## src/rtl/ex_mem_skid_reg_pkg.sv

```systemverilog
// Shared constants for the EX/MEM skid register: exception codes and occupancy width.
package ex_mem_skid_reg_pkg;

    localparam int unsigned EXP_W = 3;
    localparam int unsigned OCC_W = 2;

    localparam logic [EXP_W-1:0] ISA_EXP_NO_EXP   = 3'd0;
    localparam logic [EXP_W-1:0] ISA_EXP_EXT_INT  = 3'd1;
    localparam logic [EXP_W-1:0] ISA_EXP_OVERFLOW = 3'd3;

    // Exception code stored for an accepted beat; interrupt wins over overflow.
    function automatic logic [EXP_W-1:0] inject_exp(input logic int_detect,
                                                    input logic alu_of,
                                                    input logic [EXP_W-1:0] exp_in);
        if (int_detect)  return ISA_EXP_EXT_INT;
        else if (alu_of) return ISA_EXP_OVERFLOW;
        else             return exp_in;
    endfunction

endpackage

```

## src/rtl/ex_mem_entry.sv

```systemverilog
// Single EX/MEM payload slot (pc, data, ctrl, exp) with load and clear-to-reset-value.
module ex_mem_entry
    import ex_mem_skid_reg_pkg::*;
#(
    parameter int unsigned        PC_W      = 32,
    parameter int unsigned        DATA_W    = 32,
    parameter int unsigned        CTRL_W    = 14,
    parameter logic [CTRL_W-1:0]  CTRL_KILL = CTRL_W'(1)
) (
    input  logic              clk,
    input  logic              reset_,
    input  logic              load,
    input  logic              clear,
    input  logic [PC_W-1:0]   d_pc,
    input  logic [DATA_W-1:0] d_data,
    input  logic [CTRL_W-1:0] d_ctrl,
    input  logic [EXP_W-1:0]  d_exp,
    output logic [PC_W-1:0]   q_pc,
    output logic [DATA_W-1:0] q_data,
    output logic [CTRL_W-1:0] q_ctrl,
    output logic [EXP_W-1:0]  q_exp
);

    always_ff @(posedge clk or negedge reset_) begin
        if (!reset_) begin
            q_pc   <= '0;
            q_data <= '0;
            q_ctrl <= CTRL_KILL;
            q_exp  <= ISA_EXP_NO_EXP;
        end else if (clear) begin
            q_pc   <= '0;
            q_data <= '0;
            q_ctrl <= CTRL_KILL;
            q_exp  <= ISA_EXP_NO_EXP;
        end else if (load) begin
            q_pc   <= d_pc;
            q_data <= d_data;
            q_ctrl <= d_ctrl;
            q_exp  <= d_exp;
        end
    end

endmodule

```

## src/rtl/ex_mem_skid_reg.sv

```systemverilog
// EX/MEM pipeline register with valid/ready handshake and exception injection.
// EX_MEM_SKID_EN selects the 2-entry skid buffer; otherwise a single entry is used.
module ex_mem_skid_reg
    import ex_mem_skid_reg_pkg::*;
#(
    parameter int unsigned        PC_W      = 32,
    parameter int unsigned        DATA_W    = 32,
    parameter int unsigned        CTRL_W    = 14,
    parameter logic [CTRL_W-1:0]  CTRL_KILL = CTRL_W'(1)
) (
    input  logic              clk,
    input  logic              reset_,
    input  logic              in_valid,
    output logic              in_ready,
    input  logic [PC_W-1:0]   in_pc,
    input  logic [DATA_W-1:0] in_data,
    input  logic [CTRL_W-1:0] in_ctrl,
    input  logic [EXP_W-1:0]  in_exp_code,
    input  logic              alu_of,
    input  logic              int_detect,
    input  logic              flush,
    output logic              out_valid,
    input  logic              out_ready,
    output logic [PC_W-1:0]   out_pc,
    output logic [DATA_W-1:0] out_data,
    output logic [CTRL_W-1:0] out_ctrl,
    output logic [EXP_W-1:0]  out_exp_code,
    output logic [OCC_W-1:0]  occupancy
);

    logic              in_fire;
    logic              out_fire;
    logic              head_load;
    logic [PC_W-1:0]   inj_pc;
    logic [DATA_W-1:0] inj_data;
    logic [CTRL_W-1:0] inj_ctrl;
    logic [EXP_W-1:0]  inj_exp;
    logic [PC_W-1:0]   head_d_pc;
    logic [DATA_W-1:0] head_d_data;
    logic [CTRL_W-1:0] head_d_ctrl;
    logic [EXP_W-1:0]  head_d_exp;

    assign in_fire  = in_valid & in_ready & ~flush;
    assign out_fire = out_valid & out_ready & ~flush;

    // Interrupt/overflow turn the beat into a side-effect-free exception carrier.
    always_comb begin
        inj_pc   = in_pc;
        inj_data = in_data;
        inj_ctrl = in_ctrl;
        inj_exp  = inject_exp(int_detect, alu_of, in_exp_code);
        if (int_detect | alu_of) begin
            inj_data = '0;
            inj_ctrl = CTRL_KILL;
        end
    end

`ifdef EX_MEM_SKID_EN
    logic [OCC_W-1:0]  occ_q;
    logic [OCC_W-1:0]  occ_nxt;
    logic              head_from_skid;
    logic              skid_load;
    logic [PC_W-1:0]   skid_pc;
    logic [DATA_W-1:0] skid_data;
    logic [CTRL_W-1:0] skid_ctrl;
    logic [EXP_W-1:0]  skid_exp;

    // Slot steering: new beats land in the first free position, pops shift skid to head.
    always_comb begin
        occ_nxt        = occ_q;
        head_load      = 1'b0;
        head_from_skid = 1'b0;
        skid_load      = 1'b0;
        if (flush) begin
            occ_nxt = '0;
        end else if (in_fire && !out_fire) begin
            occ_nxt = occ_q + OCC_W'(1);
            if (occ_q == OCC_W'(0)) head_load = 1'b1;
            else                    skid_load = 1'b1;
        end else if (!in_fire && out_fire) begin
            occ_nxt = occ_q - OCC_W'(1);
            if (occ_q == OCC_W'(2)) begin
                head_load      = 1'b1;
                head_from_skid = 1'b1;
            end
        end else if (in_fire && out_fire) begin
            head_load = 1'b1;
            if (occ_q == OCC_W'(2)) begin
                head_from_skid = 1'b1;
                skid_load      = 1'b1;
            end
        end
    end

    always_ff @(posedge clk or negedge reset_) begin
        if (!reset_) begin
            occ_q     <= '0;
            out_valid <= 1'b0;
            in_ready  <= 1'b1;
        end else begin
            occ_q     <= occ_nxt;
            out_valid <= (occ_nxt != OCC_W'(0));
            in_ready  <= (occ_nxt != OCC_W'(2));
        end
    end

    assign occupancy   = occ_q;
    assign head_d_pc   = head_from_skid ? skid_pc   : inj_pc;
    assign head_d_data = head_from_skid ? skid_data : inj_data;
    assign head_d_ctrl = head_from_skid ? skid_ctrl : inj_ctrl;
    assign head_d_exp  = head_from_skid ? skid_exp  : inj_exp;

    ex_mem_entry #(
        .PC_W      (PC_W),
        .DATA_W    (DATA_W),
        .CTRL_W    (CTRL_W),
        .CTRL_KILL (CTRL_KILL)
    ) u_skid (
        .clk    (clk),
        .reset_ (reset_),
        .load   (skid_load),
        .clear  (flush),
        .d_pc   (inj_pc),
        .d_data (inj_data),
        .d_ctrl (inj_ctrl),
        .d_exp  (inj_exp),
        .q_pc   (skid_pc),
        .q_data (skid_data),
        .q_ctrl (skid_ctrl),
        .q_exp  (skid_exp)
    );
`else
    logic valid_nxt;

    // Single entry: the slot frees up in the same cycle the downstream takes it.
    assign in_ready = out_ready | ~out_valid;

    always_comb begin
        valid_nxt = out_valid;
        if (flush)         valid_nxt = 1'b0;
        else if (in_fire)  valid_nxt = 1'b1;
        else if (out_fire) valid_nxt = 1'b0;
    end

    always_ff @(posedge clk or negedge reset_) begin
        if (!reset_) out_valid <= 1'b0;
        else         out_valid <= valid_nxt;
    end

    assign head_load   = in_fire;
    assign occupancy   = {1'b0, out_valid};
    assign head_d_pc   = inj_pc;
    assign head_d_data = inj_data;
    assign head_d_ctrl = inj_ctrl;
    assign head_d_exp  = inj_exp;
`endif

    ex_mem_entry #(
        .PC_W      (PC_W),
        .DATA_W    (DATA_W),
        .CTRL_W    (CTRL_W),
        .CTRL_KILL (CTRL_KILL)
    ) u_head (
        .clk    (clk),
        .reset_ (reset_),
        .load   (head_load),
        .clear  (flush),
        .d_pc   (head_d_pc),
        .d_data (head_d_data),
        .d_ctrl (head_d_ctrl),
        .d_exp  (head_d_exp),
        .q_pc   (out_pc),
        .q_data (out_data),
        .q_ctrl (out_ctrl),
        .q_exp  (out_exp_code)
    );

endmodule

```

## config.mk

```make
export PLATFORM = ihp-sg13g2
export DESIGN_NAME = ex_mem_skid_reg
export DESIGN_NICKNAME = d
export VERILOG_FILES = /design/src/rtl/ex_mem_skid_reg_pkg.sv /design/src/rtl/ex_mem_entry.sv /design/src/rtl/ex_mem_skid_reg.sv
export SDC_FILE = /design/constraint.sdc
export NUM_CORES = 1
export LEC_CHECK = 0
export BUFFER_PORTS_ARGS = -buffer_cell sg13g2_buf_2
export CORE_AREA = 20 20 163 166
export DETAILED_ROUTE_END_ITERATION = 10
export DIE_AREA = 0 0 183 186
export GPL_TIMING_DRIVEN = 0
export RECOVER_POWER = 25
export SLEW_MARGIN = 20
export SYNTH_ARGS = -nofsm -noshare
export SYNTH_HDL_FRONTEND = slang
export SYNTH_SLANG_ARGS = --single-unit
```

## constraint.sdc

```tcl
create_clock -name clk -period 1.05 [get_ports clk]
set_input_delay 0.0525 -clock clk [delete_from_list [all_inputs] [get_ports clk]]
set_output_delay 0.0525 -clock clk [all_outputs]
set_load 0.05 [all_outputs]
```

==> results of run 1 <==
-- state kept, by name, indices dropped and copies added, names as in the netlist --
signal and count:
u_head.q_exp 3, u_head.q_ctrl 14, u_head.q_pc 32, out_valid 1, u_head.q_data 32
-- synthesized netlist by cell type, drive strengths merged --
cell / count / area, um^2
or4: 1 / 14.5
nand4: 47 / 512
a21oi: 35 / 318
nand2b: 47 / 426
inv: 4 / 29.0
dfrbpq: 82 / 4020
buf: 45 / 628
nor2b: 1 / 12.7
nand3: 32 / 290
o21ai: 80 / 726
or2: 1 / 9.07
nor2: 2 / 18.1
nor4: 1 / 10.9
nor3: 2 / 25.4
tielo: 1 / 7.26
-- layer usage --
layer / up-vias / global-route usage, % / wire [um]
Metal3: 151 / 13.4 / 10100
Metal5: - / 0 / 9
Metal1: 2131 / - / -
Metal2: 2031 / 23.2 / 12100
Metal4: 4 / 0.229 / 926
-- per-stage QoR --
| stage | std cells | total power, uW | setup slack (ns) | area (um^2) |
|---|---|---|---|---|
| 2_1_floorplan | 381 | 4920 | 0.0703 | 7040 |
| 3_5_place_dp | 611 | 5320 | -0.673 | 9020 |
| 4_1_cts | 730 | 8980 | -0.0537 | 11600 |
| 6_report | 730 | 8920 | 0.0215 | 11600 |
| 3_3_place_gp | 551 | 5250 | -0.301 | 8590 |
| 5_1_grt | 730 | 9160 | -0.0363 | 11600 |
-- cells by family (layout without fill, tap and decap cells) --
family | Yosys count | count (layout)
AOI/OAI and AO/OA | 115 | 115
DFF | 82 | 82
buffers and inverters | 49 | 398
and+or+nand+nor | 134 | 134
other | 1 | 1
-- tightest hold or removal path: stages --
cell and delay (ns):
buf_2 0.07, or4_1 0.10, a21oi_1 0.06
-- layout make-up --
cell class / instances / area share [%]
plain buffers: 45 / 5.81
tie cells: 1 / 0.0628
multi-input cells: 249 / 20.5
repair buffers: 318 / 31.3
inverters: 4 / 0.455
clock inverters: 14 / 0.659
clock buffers: 17 / 6.48
flip-flops and latches: 82 / 34.8
-- worst paths after layout --
path | startpoint | depth (start not counted) | slack, ns | to
min | int_detect | 3 | 0.02 | u_head.q_exp[1]
max in group asynchronous | reset_ | 5 | 0.16 | u_head.q_pc[1]
max reg2reg | out_valid | 8 | 0.05 | u_head.q_data[1]
max | out_valid | 6 | 0.02 | in_ready
min in group asynchronous | reset_ | 3 | 0.29 | u_head.q_data[3]
min reg2reg | u_head.q_data[11] | 2 | 0.30 | u_head.q_data[11]
-- report_power, final --
part / total [uW] / switching [uW] / internal (uW)
Combinational: 1140 / 593 / 551
Clock: 3370 / 1050 / 2320
Sequential: 4410 / 40.0 / 4370
Total: 8920 / 1690 / 7240
-- what timing repair did --
action | in CTS | in global routing
pin swaps | 9 | 5
endpoints found under the hold margin | 80 | 0
setup endpoints to repair | 83 | 57
gates resized for setup | 46 | 5
setup buffers | 8 | 1
gates cloned | 0 | 0
hold buffers | 80 | 0
==> out/metrics.cfg, run 1 <==
[outcome]
outcome = finished, violations left
violations = fanout limit

[detailed_routing]
vias = 4317
wirelength_um = 23000
drc = 0
dr.pass1.iters = 5
routedWlPerCell_um = 31.6
detail-route-antenna-nets = 0
drtIter0Drc = 299
viasPerCell = 5.91

[setup_path]
crit_fanout = 8
crit_path_end_kind = primary output
crit_slowest_cell = dfrbpq_2
critPathBufInv = 5
cp_top_family = buffers and inverters
crit_required_ns = 1.00
critPathLaunchType = flop
crit_type = reg2out
path_cells = nor2b_2, buf_8, inv_16, buf_16, buf_16, buf_16
crit_arrival_ns = 0.98
crit_top_cell = buf_16
slowest_delay_ns = 0.19

[logic_synthesis]
synth_compound_area_share_pct = 14.8
avgSynthCellArea_um2 = 18.5
yosys.area_share.simple_pct = 18.7
ys_seq_area_share_pct = 57.0
synthMuxAreaShare_pct = 0
synth_comb_area_leader = simple AND/OR/NAND/NOR gates
synth-seq-cells = 82
yosysWarnings = 1
synthXorXnorAreaFrac_pct = 0
ys_types = 22
synthCells = 381
synth_nets = 469
synth_area_um2 = 7040

[cells_and_area]
drive_gt1_share_pct = 31.0
multiInputGateArea_um2 = 2370
final_util_pct = 58.0
layout_commonest_cell = buf_2
layout.nets = 806
areaGrowthSynthToFinish_pct = 64.1
final_cell_mix = 171 x buf_2, 81 x buf_1, 81 x dfrbpq_1
n_fill_cell = 1018
ff_latch_area_um2 = 4020
diodes = 0

[timing]
hold_viol = 0
setup_viol = 0
period_minus_slack_ns = 1.03
min_period_over_period_pct = 98.0
drv_fanout = 1
relSlewSlack_pct = 89.5
hold_ws_ns = 0.0222
rsz0062_at_grt = yes
fmax_mhz = 972
fin_worst_skew_ns = 0.0106
final-max-slew-violation-count = 0
tns_ns = 0
worst_slew_pin_slew_ns = 0.263

[clocking]
clock_latency_ns = 0.30
cts_made_buffers = 17
cts-root-buf = buf_8
htreeDepth = 4
cts_tree = done
cts_buffer_depth = 2
cts.sinks = 82
clk_pin_slew_ns = 0.03

[global_routing]
track_usage_pct = 8.92
grt_pass1_wl_um = 33500
grt_max_degree = 17
grt_pass1_vias = 4436
antenna_found_initial = 0
overflow = 0

[hold_path]
hp-class = in2reg

[flow_run]
cap_violations = 0

[power_and_ir_drop]
power.density_nw_per_um2 = 772
power.leakage_uw = 0.638
ir_drop_v = 0.0192

[floorplanning]
die-area_um2 = 34000
initial_core_util_pct = 35.3
ios = 173
die_w_um = 183
taps = 0
num_rows = 37
fp.coreArea_um2 = 19900
die_y_um = 186

[placement]
gp_congestion = 0.579
detailed_place_hpwl_um = 16900
numPortBuffers = 170

(Power assumes the default switching activity.)
==> run 2, diff against run 1 <==
Settings changed: CORE_AREA 20 20 163 166 to 20 20 151 180, DIE_AREA 0 0 183 186 to 0 0 171 200.
==> run 2 against run 1 <==
Against the previous run:
- the flow still finishes with violations (fanout limit)
- register-to-register slack hardly changed
- critical path depth is 2 higher
- worst hold slack better by 0.028 ns
- clock power hardly changed
- via count is 1.1% lower
- largest cell class unchanged
- largest power group unchanged
==> out/metrics.cfg, run 2 (same netlist as run 1, synthesis figures left out) <==
[clocking]
cts-root-buf = buf_8
cts_buffer_depth = 2
cts_tree = done
cts.sinks = 82
htreeDepth = 4
cts_made_buffers = 17
clock_latency_ns = 0.29
clk_pin_slew_ns = 0.03

[cells_and_area]
final_cell_mix = 188 x buf_2, 81 x dlygate4sd3_1, 81 x dfrbpq_1
areaGrowthSynthToFinish_pct = 65.5
diodes = 0
reg.largest.list = u_head.q_data x32, u_head.q_pc x32, u_head.q_ctrl x14
layout_commonest_cell = buf_2
n_fill_cell = 1069
drive_gt1_share_pct = 33.2
layout.nets = 810
final_util_pct = 57.6
stdcell_count = 734

[power_and_ir_drop]
seqPwrFrac_pct = 49.3
clkPwrFrac_pct = 37.7
ir_drop_v = 0.0109
power.leakage_uw = 0.649
p_sw_share_pct = 18.9
pwr-share-comb_pct = 13.0
switching_power_uw = 1690
power.density_nw_per_um2 = 767
p_int_uw = 7250

[setup_path]
critPathLaunchType = flop
crit_required_ns = 1.21
crit_path_end_kind = flop
crit_arrival_ns = 1.17
crit_type = reg2reg
r2r_setup_slack_ns = 0.04
crit_fanout = 8

[floorplanning]
taps = 0
die_w_um = 171
initial_core_util_pct = 34.8
num_rows = 41
fp.coreArea_um2 = 20200
die_y_um = 200
die-area_um2 = 34200
ios = 173

[timing]
final-max-slew-violation-count = 0
min_period_over_period_pct = 96.3
fin_worst_skew_ns = 0.00300
fmax_mhz = 989
hold_viol = 0
period_minus_slack_ns = 1.01
rsz0062_at_grt = yes
setup_viol = 0
drv_fanout = 1
relSlewSlack_pct = 89.9
setup_ws_ns = 0.0386
worst_slew_pin_slew_ns = 0.253

[detailed_routing]
wirelength_um = 22500
detail-route-antenna-nets = 0
drc = 0
routedWlPerCell_um = 30.7
viasPerCell = 5.82
dr.pass1.iters = 4
vias = 4270
drtIter0Drc = 215

[global_routing]
grt_max_degree = 17
grt_pass1_vias = 4486
grt_pass1_wl_um = 33300
track_usage_pct = 8.88
antenna_found_initial = 0
overflow = 0

[placement]
detailed_place_hpwl_um = 16900
numPortBuffers = 170
place_inst = 610
dpl_worst_slack_ns = -0.599
gp_congestion = 0.590

[hold_path]
hp-class = in2reg

[outcome]
outcome = finished, violations left
violations = fanout limit

[flow_run]
cap_violations = 0

-- run 2: cell types whose count changed in the layout (fill, tap and decap cells not counted), sizes merged --
| cell | delta |
|---|---|
| buf | +3 |
| dlygate4sd3 | +1 |
-- run 2: power groups by stage --
stage,sequential (uW),clock [uW],combinational (uW)
after floorplan,4630,0,293
after global placement,4450,0,801
after detailed placement,4450,0,870
after CTS,4410,3430,1100
after global routing,4410,3570,1230
final,4410,3380,1160
-- run 2: final cells by class --
class / count / area, um^2 / share of cell area [%]
buffer: 43 / 639 / 5.48
tie: 1 / 7.26 / 0.0623
timing repair buffer: 324 / 3760 / 32.3
inverter: 4 / 36.3 / 0.311
clock inverter: 14 / 76.2 / 0.654
clock buffer: 17 / 749 / 6.43
multi-input combinational: 249 / 2370 / 20.3
sequential: 82 / 4020 / 34.5
-- run 2: metal layers --
layer	up-vias	wire length [um]	GRT usage (%)
Metal1	2133	-	-
Metal2	2031	12600	23.5
Metal3	106	9410	13.1
Metal4	0	536	0.0669
Metal5	-	0	0
-- run 2: worst paths after layout --
kind	start	end	depth (start not counted)
max	out_valid	u_head.q_ctrl[7]	8
min	in_exp_code[1]	u_head.q_exp[1]	4
max reg2reg	out_valid	u_head.q_ctrl[7]	8
min reg2reg	u_head.q_data[25]	u_head.q_data[25]	2
max in group asynchronous	reset_	u_head.q_data[0]	4
min in group asynchronous	reset_	u_head.q_pc[27]	2
-- run 2: metrics by stage --
stage          total power (uW)  setup TNS [ns]  hold WS (ns)  instance area [um^2]
3_3_place_gp               5250          -21.22         0.220                  8590
6_report                   8940               0        0.0502                 11700
2_1_floorplan              4920               0         0.150                  7040
3_5_place_dp               5320          -38.07         0.224                  9010
5_1_grt                    9210          -0.165        0.0383                 11700
4_1_cts                    8940          -0.253        0.0310                 11400
-- run 2: timing repair --
item / in CTS / in global routing
endpoints found under the setup margin: 81 / 62
endpoints found under the hold margin: 81 / 0
hold buffers: 81 / 0
resized for setup: 33 / 30
pin swaps: 2 / 26
setup buffers: 7 / 8
-- run 2: critical path, stage by stage, from the launching register on --
cell      delay, ns
dfrbpq_2       0.18
nor2b_2        0.13
buf_8          0.10
nor2_2         0.05
buf_8          0.10
buf_16         0.08
buf_8          0.08
buf_16         0.07
o21ai_1        0.09
==> run 3, diff against run 2 <==
Settings changed: CORE_AREA 20 20 151 180 to 20 20 160 191, DIE_AREA 0 0 171 200 to 0 0 180 211, SLEW_MARGIN 20 to not set, SYNTH_HIERARCHICAL set to 1, TNS_END_PERCENT set to 30.
==> run 3 against run 2 <==
Against the previous run:
- the flow still finishes with violations (fanout limit)
- utilization decreased by 3.1 points
- global-route usage decreased by 1.1 points
- worst setup slack got worse by 0.019 ns
- non-clock buffer count decreased by 23
- synthesized area increased by 14%
- critical endpoint is now u_head/q_data[18]
==> out/metrics.cfg, run 3 <==
[outcome]
outcome = finished, violations left
violations = fanout limit

[detailed_routing]
wirelength_um = 21300
detail-route-antenna-nets = 0
drtIter0Drc = 217
dr.pass1.iters = 4
drc = 0
viasPerCell = 5.06
vias = 3832
routedWlPerCell_um = 28.1

[timing]
final-max-slew-violation-count = 0
tns_ns = 0
fmax_mhz = 970
rsz0062_at_grt = yes
period_minus_slack_ns = 1.03
worst_slew_pin_slew_ns = 0.266
relSlewSlack_pct = 89.4
drv_fanout = 1
min_period_over_period_pct = 98.2
fin_worst_skew_ns = 0.00795
hold_viol = 0
setup_viol = 0

[placement]
place_inst = 634
detailed_place_hpwl_um = 15900
gp_congestion = 0.561
numPortBuffers = 171

[clocking]
cts-root-buf = buf_8
cts.sinks = 82
clock_latency_ns = 0.30
clk_pin_slew_ns = 0.03
cts_tree = done
cts_made_buffers = 17
htreeDepth = 4
cts_buffer_depth = 2

[logic_synthesis]
synth.largest_area_cell = dfrbpq_1
avgSynthCellArea_um2 = 19.3
synth.most_common_cell = dfrbpq_1
synth-main-ff-cell = dfrbpq_1
synth_area_um2 = 8060
yosysWarnings = 4
yosysTopAreaCellShare_pct = 49.8
synthTopCellsByArea = dfrbpq_1 50%, a21oi_2 14%, nand2_2 11%
ys_types = 18
synthCells = 417
synth_common_cells = 82 x dfrbpq_1, 81 x nand2b_1, 80 x a21oi_2, 80 x nand2_2, 48 x and2_1
synth_nets = 505
synth-seq-cells = 82
ys_seq_area_share_pct = 49.8

[setup_path]
critPathLaunchType = flop
reg2reg_from = out_valid
crit_end = u_head/q_data[18]
crit_arrival_ns = 1.19
crit_fanout = 8
crit_required_ns = 1.21
rr_endpoint = u_head/q_data[18]
crit_start = out_valid
crit_path_end_kind = flop
crit_type = reg2reg
r2r_setup_slack_ns = 0.02
ff2ff_path_depth = 9

[cells_and_area]
n_fill_cell = 1241
ff_latch_area_um2 = 4020
layout.nets = 834
multiInputGateArea_um2 = 3300
final_cell_mix = 193 x buf_2, 81 x nand2b_1, 81 x dfrbpq_1
diodes = 0
areaGrowthSynthToFinish_pct = 57.0
reg.largest.list = u_head/q_data x32, u_head/q_pc x32, u_head/q_ctrl x14
stdcell_count = 758
layout_commonest_cell = buf_2
drive_gt1_share_pct = 54.1

[global_routing]
track_usage_pct = 7.74
overflow = 0
grt_pass1_vias = 4396
grt_pass1_wl_um = 32800
grt_max_degree = 17
antenna_found_initial = 0

[floorplanning]
initial_core_util_pct = 34.7
die-area_um2 = 38000
ios = 173
die_y_um = 211
fp.coreArea_um2 = 23200
die_w_um = 180
taps = 0
num_rows = 44

[power_and_ir_drop]
clkPwrFrac_pct = 37.8
p_sw_share_pct = 18.5
ir_drop_v = 0.00884
power.leakage_uw = 0.794
p_int_uw = 7310
pwr-share-comb_pct = 13.5
seqPwrFrac_pct = 48.7
power.density_nw_per_um2 = 709
switching_power_uw = 1660

[flow_run]
cap_violations = 0

[hold_path]
hold_path_depth = 4
hp-class = in2reg

run 3: cell types whose count changed in the layout (fill, tap and decap cells not counted), moves of 32 or more:
cell,previous run,this run
a21oi_1,34,1
a21oi_2,1,80
and2_1,0,47
nand2_2,0,80
nand2b_1,47,81
nand3_1,32,0
nand4_1,47,0
o21ai_1,80,0
run 3: kinds of logic (layout without fill, tap and decap cells):
logic type	count (synthesis)	count (layout)	share of synthesized area (%)
and+or+nand+nor	217	217	26.4
other	1	1	0.0900
DFF	82	82	49.8
AOI/OAI and AO/OA	81	81	14.5
buffers and inverters	36	377	9.16
run 3: area by class of cell:
type	count	area share [%]
buffer	33	5.39
clock buffer	17	5.92
clock inverter	14	0.602
inverter	2	0.0860
multi-input combinational	298	26.1
sequential	82	31.7
tie	1	0.0573
timing repair buffer	311	30.1
run 3: stage by stage:
stage	total power, uW	utilization, %	hold slack, ns	instance area (um^2)	setup WS [ns]
after floorplan	4970	-	0.105	8060	-0.170
after global placement	5270	41.4	0.183	9610	-0.322
after detailed placement	5330	42.8	0.194	9950	-1.13
after CTS	9000	53.6	0.00168	12400	-0.00796
after global routing	9250	54.5	0.0111	12700	-0.0586
final	8980	54.5	0.0149	12700	0.0193
run 3: metal layers:
metal,global-route usage [%],routed length (um)
Metal2,20.4,12100
Metal3,11.6,9100
Metal4,0,121
Metal5,0,0
run 3: power groups by stage:
stage | Sequential [uW] | Clock (uW) | Combinational [uW]
floorplan | 4550 | 0 | 422
global placement | 4410 | 0 | 859
detailed placement | 4410 | 0 | 923
CTS | 4370 | 3460 | 1170
global route | 4370 | 3590 | 1290
finish | 4370 | 3390 | 1210
run 3: timing repair:
| action | 4_1_cts | 5_1_grt |
|---|---|---|
| setup buffers | 9 | 6 |
| endpoints found under the hold margin | 79 | 0 |
| hold buffers | 80 | 0 |
| resized for setup | 40 | 21 |
| pin swaps | 16 | 27 |
| setup endpoints to repair | 81 | 80 |
run 3: worst min-delay path by stage:
stage,start,endpoint
detailed placement,flush,out_valid
global route,in_ctrl[3],u_head/q_ctrl[3]
CTS,in_ctrl[3],u_head/q_ctrl[3]
global placement,flush,out_valid
finish,in_data[10],u_head/q_data[10]
floorplan,flush,out_valid
run 3: worst max-delay path, stage by stage (launching register included):
cell and delay [ns]:
dfrbpq_2 0.18, nand2b_1 0.05, and2_2 0.15, buf_16 0.10
buf_16 0.07, buf_16 0.09, buf_16 0.08, buf_16 0.07
nand2_2 0.05, a21oi_2 0.06
